**src/rtl/afe_cfg_pkg.sv**
```systemverilog
// Shared definitions for the AFE configuration sequencer: opcodes, field widths
// and the sequencer state encoding.
package afe_cfg_pkg;

    localparam int CMD_W  = 20;
    localparam int OP_W   = 4;
    localparam int ROM_AW = 8;

    localparam logic [OP_W-1:0] OP_STOP = 4'h0;
    localparam logic [OP_W-1:0] OP_SEND = 4'h1;

    typedef enum logic [2:0] {
        ST_IDLE,
        ST_FETCH,
        ST_DECODE,
        ST_SHIFT,
        ST_CS_HOLD,
        ST_GAP
    } seq_state_t;

endpackage

```
**src/rtl/afe_spi_shifter.sv**
```systemverilog
// Mode-0 SPI serializer: sclk generation, bit counter and MSB-first shift register.
// With AFE_READBACK_EN defined it also captures MISO on each rising sclk edge.
module afe_spi_shifter
    import afe_cfg_pkg::*;
#(
    parameter int CLK_DIV = 4
) (
    input  logic             clk,
    input  logic             reset,
    input  logic             load_i,
    input  logic [CMD_W-1:0] payload_i,
`ifdef AFE_READBACK_EN
    input  logic             miso_i,
    output logic [CMD_W-1:0] rx_data_o,
`endif
    output logic             sclk_o,
    output logic             mosi_o,
    output logic             frame_done_o
);

    localparam int DIV_W = (CLK_DIV > 2) ? $clog2(CLK_DIV) : 1;
    localparam logic [DIV_W-1:0] DIV_LOAD = DIV_W'(CLK_DIV - 1);

    logic             active_q;
    logic             sclk_q;
    logic [CMD_W-1:0] shreg_q;
    logic [4:0]       bits_q;
    logic [DIV_W-1:0] div_q;
`ifdef AFE_READBACK_EN
    logic [CMD_W-1:0] rx_q;
    assign rx_data_o = rx_q;
`endif

    assign sclk_o = sclk_q;
    assign mosi_o = shreg_q[CMD_W-1];
    // Asserted on the edge that ends the last high phase, so the caller can start its hold timer in step.
    assign frame_done_o = active_q && sclk_q && (div_q == '0) && (bits_q == '0);

    always_ff @(posedge clk) begin
        if (reset) begin
            active_q <= 1'b0;
            sclk_q   <= 1'b0;
            shreg_q  <= '0;
            bits_q   <= '0;
            div_q    <= '0;
`ifdef AFE_READBACK_EN
            rx_q     <= '0;
`endif
        end else if (load_i) begin
            active_q <= 1'b1;
            sclk_q   <= 1'b0;
            shreg_q  <= payload_i;
            bits_q   <= 5'(CMD_W - 1);
            div_q    <= DIV_LOAD;
        end else if (active_q) begin
            if (div_q != '0) begin
                div_q <= div_q - DIV_W'(1);
            end else begin
                div_q  <= DIV_LOAD;
                sclk_q <= ~sclk_q;
`ifdef AFE_READBACK_EN
                if (!sclk_q) begin
                    rx_q <= {rx_q[CMD_W-2:0], miso_i};
                end
`endif
                if (sclk_q) begin
                    if (bits_q == '0) begin
                        active_q <= 1'b0;
                        shreg_q  <= '0;
                    end else begin
                        shreg_q <= {shreg_q[CMD_W-2:0], 1'b0};
                        bits_q  <= bits_q - 5'd1;
                    end
                end
            end
        end
    end

endmodule

```
**src/rtl/afe_config_sequencer.sv**
```systemverilog
// Walks the AFE command ROM from address 0 and sends each SEND entry as one SPI frame.
// Optional AFE_READBACK_EN adds MISO capture with readback_data/readback_valid outputs.
//
// state      | meaning
// IDLE       | waiting for start; rom_address holds its last value
// FETCH      | rom_address stable, ROM read in flight
// DECODE     | opcode examined: stop, send or error
// SHIFT      | cs_n low, 20 payload bits clocked out
// CS_HOLD    | cs_n still low for CLK_DIV cycles after the last sclk fall
// GAP        | cs_n high between frames, then next address or finish
module afe_config_sequencer
    import afe_cfg_pkg::*;
#(
    parameter int CLK_DIV = 4,
    parameter int CS_GAP  = 8
) (
    input  logic                   clk,
    input  logic                   reset,
    input  logic                   start,
    output logic [ROM_AW-1:0]      rom_address,
    input  logic [OP_W+CMD_W-1:0]  rom_command,
    output logic                   spi_sclk,
    output logic                   spi_cs_n,
    output logic                   spi_mosi,
`ifdef AFE_READBACK_EN
    input  logic                   spi_miso,
    output logic [CMD_W-1:0]       readback_data,
    output logic                   readback_valid,
`endif
    output logic                   busy,
    output logic                   done,
    output logic                   error,
    output logic [8:0]             cmd_count
);

    localparam int TMR_MAX = (CLK_DIV > CS_GAP) ? CLK_DIV : CS_GAP;
    localparam int TMR_W   = $clog2(TMR_MAX + 1);
    // FETCH, DECODE and the shifter load cycle also keep cs_n high, so GAP itself is shortened.
    localparam logic [TMR_W-1:0] GAP_LOAD  = (CS_GAP >= 2) ? TMR_W'(CS_GAP - 2) : '0;
    localparam logic [TMR_W-1:0] HOLD_LOAD = TMR_W'(CLK_DIV - 1);

    seq_state_t        state_q;
    logic [ROM_AW-1:0] addr_q;
    logic [8:0]        cnt_q;
    logic              busy_q;
    logic              done_q;
    logic              err_q;
    logic              cs_n_q;
    logic              load_q;
    logic [CMD_W-1:0]  payload_q;
    logic [TMR_W-1:0]  tmr_q;
    logic              frame_done;
`ifdef AFE_READBACK_EN
    logic [CMD_W-1:0]  rx_data;
    logic [CMD_W-1:0]  rb_data_q;
    logic              rb_valid_q;
    assign readback_data  = rb_data_q;
    assign readback_valid = rb_valid_q;
`endif

    assign rom_address = addr_q;
    assign spi_cs_n    = cs_n_q;
    assign busy        = busy_q;
    assign done        = done_q;
    assign error       = err_q;
    assign cmd_count   = cnt_q;

    afe_spi_shifter #(
        .CLK_DIV (CLK_DIV)
    ) u_shifter (
        .clk          (clk),
        .reset        (reset),
        .load_i       (load_q),
        .payload_i    (payload_q),
`ifdef AFE_READBACK_EN
        .miso_i       (spi_miso),
        .rx_data_o    (rx_data),
`endif
        .sclk_o       (spi_sclk),
        .mosi_o       (spi_mosi),
        .frame_done_o (frame_done)
    );

    always_ff @(posedge clk) begin
        if (reset) begin
            state_q   <= ST_IDLE;
            addr_q    <= '0;
            cnt_q     <= '0;
            busy_q    <= 1'b0;
            done_q    <= 1'b0;
            err_q     <= 1'b0;
            cs_n_q    <= 1'b1;
            load_q    <= 1'b0;
            payload_q <= '0;
            tmr_q     <= '0;
`ifdef AFE_READBACK_EN
            rb_data_q  <= '0;
            rb_valid_q <= 1'b0;
`endif
        end else begin
            done_q <= 1'b0;
            load_q <= 1'b0;
`ifdef AFE_READBACK_EN
            rb_valid_q <= 1'b0;
`endif
            case (state_q)
                ST_IDLE: begin
                    if (start) begin
                        state_q <= ST_FETCH;
                        addr_q  <= '0;
                        cnt_q   <= '0;
                        err_q   <= 1'b0;
                        busy_q  <= 1'b1;
                    end
                end
                ST_FETCH: state_q <= ST_DECODE;
                ST_DECODE: begin
                    case (rom_command[CMD_W +: OP_W])
                        OP_STOP: begin
                            done_q  <= 1'b1;
                            busy_q  <= 1'b0;
                            state_q <= ST_IDLE;
                        end
                        OP_SEND: begin
                            payload_q <= rom_command[CMD_W-1:0];
                            load_q    <= 1'b1;
                            state_q   <= ST_SHIFT;
                        end
                        default: begin
                            err_q   <= 1'b1;
                            busy_q  <= 1'b0;
                            state_q <= ST_IDLE;
                        end
                    endcase
                end
                ST_SHIFT: begin
                    // cs_n falls on the same edge the shifter takes the payload.
                    if (load_q) begin
                        cs_n_q <= 1'b0;
                    end
                    if (frame_done) begin
                        tmr_q   <= HOLD_LOAD;
                        state_q <= ST_CS_HOLD;
                    end
                end
                ST_CS_HOLD: begin
                    if (tmr_q == '0) begin
                        cs_n_q  <= 1'b1;
                        cnt_q   <= cnt_q + 9'd1;
                        tmr_q   <= GAP_LOAD;
                        state_q <= ST_GAP;
`ifdef AFE_READBACK_EN
                        rb_data_q  <= rx_data;
                        rb_valid_q <= 1'b1;
`endif
                    end else begin
                        tmr_q <= tmr_q - TMR_W'(1);
                    end
                end
                ST_GAP: begin
                    if (tmr_q != '0) begin
                        tmr_q <= tmr_q - TMR_W'(1);
                    end else if (addr_q == '1) begin
                        done_q  <= 1'b1;
                        busy_q  <= 1'b0;
                        state_q <= ST_IDLE;
                    end else begin
                        addr_q  <= addr_q + ROM_AW'(1);
                        state_q <= ST_FETCH;
                    end
                end
                default: state_q <= ST_IDLE;
            endcase
        end
    end

endmodule

```
**config.mk**
```make
export PLATFORM = ihp-sg13g2
export DESIGN_NAME = afe_config_sequencer
export DESIGN_NICKNAME = d
export VERILOG_FILES = /design/src/rtl/afe_cfg_pkg.sv /design/src/rtl/afe_spi_shifter.sv /design/src/rtl/afe_config_sequencer.sv
export SDC_FILE = /design/constraint.sdc
export NUM_CORES = 1
export LEC_CHECK = 0
export BUFFER_PORTS_ARGS = -buffer_cell sg13g2_buf_4
export CORE_ASPECT_RATIO = 0.75
export CORE_MARGIN = 20
export CORE_UTILIZATION = 35
export DETAILED_ROUTE_END_ITERATION = 10
export PLACE_DENSITY_LB_ADDON = 0.05
export SLEW_MARGIN = 20
export SYNTH_ARGS = -nofsm -noshare
export SYNTH_HDL_FRONTEND = slang
export SYNTH_SLANG_ARGS = --single-unit
```
**constraint.sdc**
```tcl
create_clock -name clk -period 1.25 [get_ports clk]
set_clock_uncertainty 0.05 [all_clocks]
set_input_delay 0.0625 -clock clk [delete_from_list [all_inputs] [get_ports clk]]
set_output_delay 0.0625 -clock clk [all_outputs]
set_load 0.01 [all_outputs]
```
==> results.toml, run 1 <==
[synthesis]
syn_area_um2 = 6970
synth_cell_types = 34
synth_common_cells = "dfrbpq_1 (78), nor2_1 (52), nand2_1 (51)"
synth_cells = 418
synth.ff_latch_count = 78
yosys_warnings = 1
ys.flop_type = "dfrbpq_1"
syn_avg_cell_area_um2 = 16.7
yosys-top-cells-area = "dfrbpq_1 (55%), a21oi_1 (6.0%), nor2_1 (5.4%)"
synth-seq-area-share = 0.548
synth_area_leader_cell = "dfrbpq_1"
netlist.area_leader.share = 0.548
yosysMostFrequentCell = "dfrbpq_1"

[critical_path]
critPathCaptureType = "flip-flop"
crit_chain = "or2_2 -> nor4_2 -> buf_2 -> nand4_1 -> and2_1 -> a221oi_1"
worstPathBufferInverterCount = 1
critPathMaxStageDelay_ps = 190
cp_max_fo = 3
path_delay_family = "simple AND/OR/NAND/NOR gates"
start_kind = "flip-flop"
crit_arrival_ps = 1350
critPathKind = "flip-flop to flip-flop"
worst_path_max_delay_cell = "nor4_2"
crit_required_ps = 1350

[timing]
setup_violations = 0
final_hold_viol_count = 0
slew_headroom = 0.918
worst_pin_slew_ps = 204
fin_setup_tns_ps = 0
setup_ws_ps = 3.23
grt_setup_unrepaired = "true"
slew_viol_final = 0
finalCritPeriodShare = 0.997
max_freq_mhz = 802
fanout_violations = 1
final.min_clock_period_ps = 1250

[clocking]
clk_latency_ps = 300
clockRootBuffer = "buf_8"
cts_max_level = 4
clock-sinks = 78
clk_pin_slew_worst_paths_ps = 30
cts_made_buffers = 17
clock_tree.buffer_depth = 2
tritoncts = "done"

[floorplanning]
taps = 0
fp.dieArea_um2 = 32900
core-area_um2 = 19100
die_y_um = 162
floorplan.initialDensity = 0.366
rows = 31
io_pins = 50
die_w_um = 203

[route]
first_pass_iters = 4
avgRoutedWirePerCell_um = 21.8
routed_wl_um = 13700
num_vias = 3414
drc = 0
drt-initial-drc-count = 118
postRouteAntennaNets = 0
viasPerCell = 5.41

[grt]
grt_max_degree = 17
track_usage = 0.0590
grt_pass1_vias = 3704
grt_pass1_wl_um = 22500
grt.overflow.total = 0
antenna_found_initial = 0

[finish]
final_layout_size_suffix_gt1_frac = 0.162
layout.nets = 658
stdcell_area_um2 = 9860
diodes = 0
utilization = 0.517
multi_input_area_um2 = 2900
area_growth_pct = 41.4
final_cells = 631
seq_area_um2 = 3820
fillers = 1092

[placed_design]
placed_cells = 574
portBuffers = 49
pre_cts_ws_ps = -3.64
postPlaceCellArea_um2 = 8500
dpl.hpwl_um = 10500
finalWeightedCongestion = 0.485

[outcome]
status = "finished, violations left"
violations = "max-fanout violations"

[power_and_ir_drop]
peakVddDrop_uv = 17400
powerDensity_nw_per_um2 = 660
leakage_nw = 638

[job]
drv_cap = 0

[min_path]
min-delay-path-class = "primary input to flip-flop"
==> per-layer routing <==
metal	vias to the layer above	global-route usage	routed length, µm
Metal5	-	0	0
Metal1	1894	-	-
Metal2	1481	0.135	7060
Metal4	0	0	124
Metal3	39	0.104	6550
==> path summary, 6_finish.rpt <==
path,slack (ps),startpoint,to,cells past startpoint
hold reg to reg,240,error,error,2
setup / recovery,3,u_shifter.bits_q[1],tmr_q[1],6
hold / removal,80,rom_command[22],done,5
setup reg to reg,3,u_shifter.bits_q[1],tmr_q[1],6
==> power breakdown <==
group	internal (mW)	switching, mW
registers	3.42	0.0208
clock network	1.92	0.818
logic	0.162	0.166
==> worst reg2reg max path: cells and delay by family, from the launching register on <==
family	cells	stage delay, ps
AO/OA/AOI/OAI	1	150
buffers and inverters	1	140
flip-flops	1	180
AND/OR/NAND/NOR	4	590
==> state kept, by name (all words and copies together), names as in the netlist <==
| register | count |
|---|---|
| busy | 1 |
| cmd_count | 9 |
| done | 1 |
| error | 1 |
| load_q | 1 |
| payload_q | 20 |
| rom_address | 8 |
| spi_cs_n | 1 |
| state_q | 3 |
| tmr_q | 4 |
| u_shifter.active_q | 1 |
| u_shifter.bits_q | 5 |
| u_shifter.div_q | 2 |
| u_shifter.sclk_o | 1 |
| u_shifter.shreg_q | 20 |
==> final cells by class <==
| class | count | area share |
|---|---|---|
| clock buffer | 17 | 0.0760 |
| timing repair buffer | 144 | 0.177 |
| tie | 78 | 0.0574 |
| multi-input combinational | 300 | 0.294 |
| inverter | 12 | 0.00662 |
| clock inverter | 2 | 0.00110 |
| sequential | 78 | 0.388 |
==> stage by stage <==
step	hold WS [ps]	power [mW]
2_1_floorplan	118	3.63
3_3_place_gp	187	3.75
3_5_place_dp	188	3.75
4_1_cts	37.3	6.55
5_1_grt	94.5	6.70
6_report	75.8	6.51
==> timing repair <==
item,4_1_cts,5_1_grt
setup endpoints to repair,7,56
pin swaps,1,14
setup buffers,1,14
hold endpoints to repair,26,0
gates resized for setup,2,23
hold buffers,23,0
==> cells by family after synthesis <==
family | share of synthesized area
other | 0.00104
buffers and inverters | 0.0429
multiplexers | 0.00780
AND/OR/NAND/NOR | 0.235
flip-flops | 0.548
AO/OA/AOI/OAI | 0.145
XOR/XNOR | 0.0208
==> cell usage in the layout (no fill, tap or decap), drive strengths merged <==
master	n
nor2	53
o21ai	21
a21o	2
nor4	4
or4	3
tiehi	78
dlygate4sd3	23
xnor2	4
buf	138
dfrbpq	78
and3	3
and2	7
and4	2
nand4	9
nor2b	8
nor3	31
or3	1
a221oi	23
inv	14
xor2	6
nand3	10
or2	4
a22oi	4
nand2	51
nand3b	1
nand2b	4
a21oi	46
mux2	3
(Power assumes the default switching activity.)
==> run 2, diff against run 1 <==
- RECOVER_POWER: unset -> 25
==> results.toml, run 2 (same netlist as run 1, synthesis figures left out) <==
[grt]
grt_max_degree = 17
use_metal3 = 0.104
grt_use_metal4 = 0
grt_pass1_wl_um = 22500
grt_pass1_vias = 3704
track_usage = 0.0590
busiest_layer = "Metal2"
grt.overflow.total = 0
grtUsagemetal2 = 0.135
antenna_found_initial = 0

[placed_design]
portBuffers = 49
placed_cells = 574
finalWeightedCongestion = 0.485
dpl.hpwl_um = 10500
pre_cts_ws_ps = -3.64

[clocking]
tritoncts = "done"
clock_tree.buffer_depth = 2
cts_max_level = 4
clk_pin_slew_worst_paths_ps = 30
clock-sinks = 78
cts_made_buffers = 17
clockRootBuffer = "buf_8"
clk_latency_ps = 300

[finish]
final_layout_size_suffix_gt1_frac = 0.128
area_growth_pct = 40.7
final_common_cell = "tiehi"
seq_area_um2 = 3820
fillers = 1098
diodes = 0
layout.nets = 658
final_cells = 631
multi_input_area_um2 = 2900
most-common-layout-cells = "tiehi (78), dfrbpq_1 (76), buf_1 (62)"

[timing]
final_hold_viol_count = 0
finalCritPeriodShare = 1.00
slew_viol_final = 0
hold_ws_ps = 77.9
fanout_violations = 1
slew_headroom = 0.918
setup_violations = 1
max_freq_mhz = 799
final.min_clock_period_ps = 1250
grt_setup_unrepaired = "true"
setup_ws_ps = -2.12
worst_pin_slew_ps = 204

[outcome]
status = "finished, violations left"
violations = "max-fanout violations, negative setup slack"

[critical_path]
critPathKind = "flip-flop to flip-flop"
critPathCaptureType = "flip-flop"
crit_required_ps = 1350
cp_max_fo = 3
start_kind = "flip-flop"
crit_arrival_ps = 1350

[route]
postRouteAntennaNets = 0
viasPerCell = 5.39
first_pass_iters = 4
routed_wl_um = 13800
avgRoutedWirePerCell_um = 21.8
num_vias = 3403
drt-initial-drc-count = 126
drc = 0

[power_and_ir_drop]
peakVddDrop_uv = 17300
leakage_nw = 636
powerDensity_nw_per_um2 = 662
p_total_mw = 6.50

[floorplanning]
rows = 31
floorplan.initialDensity = 0.366
core-area_um2 = 19100
die_w_um = 203
taps = 0
die_y_um = 162
io_pins = 50
fp.dieArea_um2 = 32900

[job]
drv_cap = 0

[min_path]
min-delay-path-class = "primary input to flip-flop"
run 2: per-layer routing:
layer / wire [µm] / vias up
Metal4: 99 / 0
Metal5: 0 / -
Metal3: 6560 / 29
Metal2: 7100 / 1484
Metal1: - / 1890
run 2: power breakdown:
part	total (mW)	switching [mW]	internal, mW
Clock	2.73	0.814	1.92
Combinational	0.322	0.166	0.156
Sequential	3.44	0.0199	3.42
run 2: repair_timing:
item                       4_1_cts  5_1_grt
setup endpoints to repair        7       56
hold buffers                    23        0
hold endpoints to repair        26        0
gates resized for setup          2       23
setup buffers                    1       14
pin swaps                        1       14
run 2: final timing paths:
check                           start        to  slack [ps]  depth (start not counted)
setup / recovery  u_shifter.bits_q[1]  tmr_q[1]          -2                          6
setup reg to reg  u_shifter.bits_q[1]  tmr_q[1]          -2                          6
hold reg to reg                 error     error         240                          2
hold / removal        rom_command[22]      done          80                          5
run 2: final cells by class:
| class | count | area share |
|---|---|---|
| multi-input cells | 300 | 0.296 |
| repair buffers | 144 | 0.173 |
| inverters | 12 | 0.00666 |
| tie cells | 78 | 0.0577 |
| flip-flops and latches | 78 | 0.390 |
| clock buffers | 17 | 0.0764 |
| clock inverters | 2 | 0.00111 |
run 2: critical path, cell delays in order (launching register included):
cell and delay (ps):
dfrbpq_2 180, or2_2 140, nor4_2 190, buf_2 140, nand4_1 140, and2_1 120, a221oi_1 150
run 2: per-stage QoR:
step	area [µm²]	utilization	TNS (ps)
6_report	9810	0.515	-2.12
3_3_place_gp	8500	0.446	-30.2
3_5_place_dp	8500	0.446	-6.36
2_1_floorplan	7530	-	0
5_1_grt	9810	0.515	-184
4_1_cts	9660	0.506	0
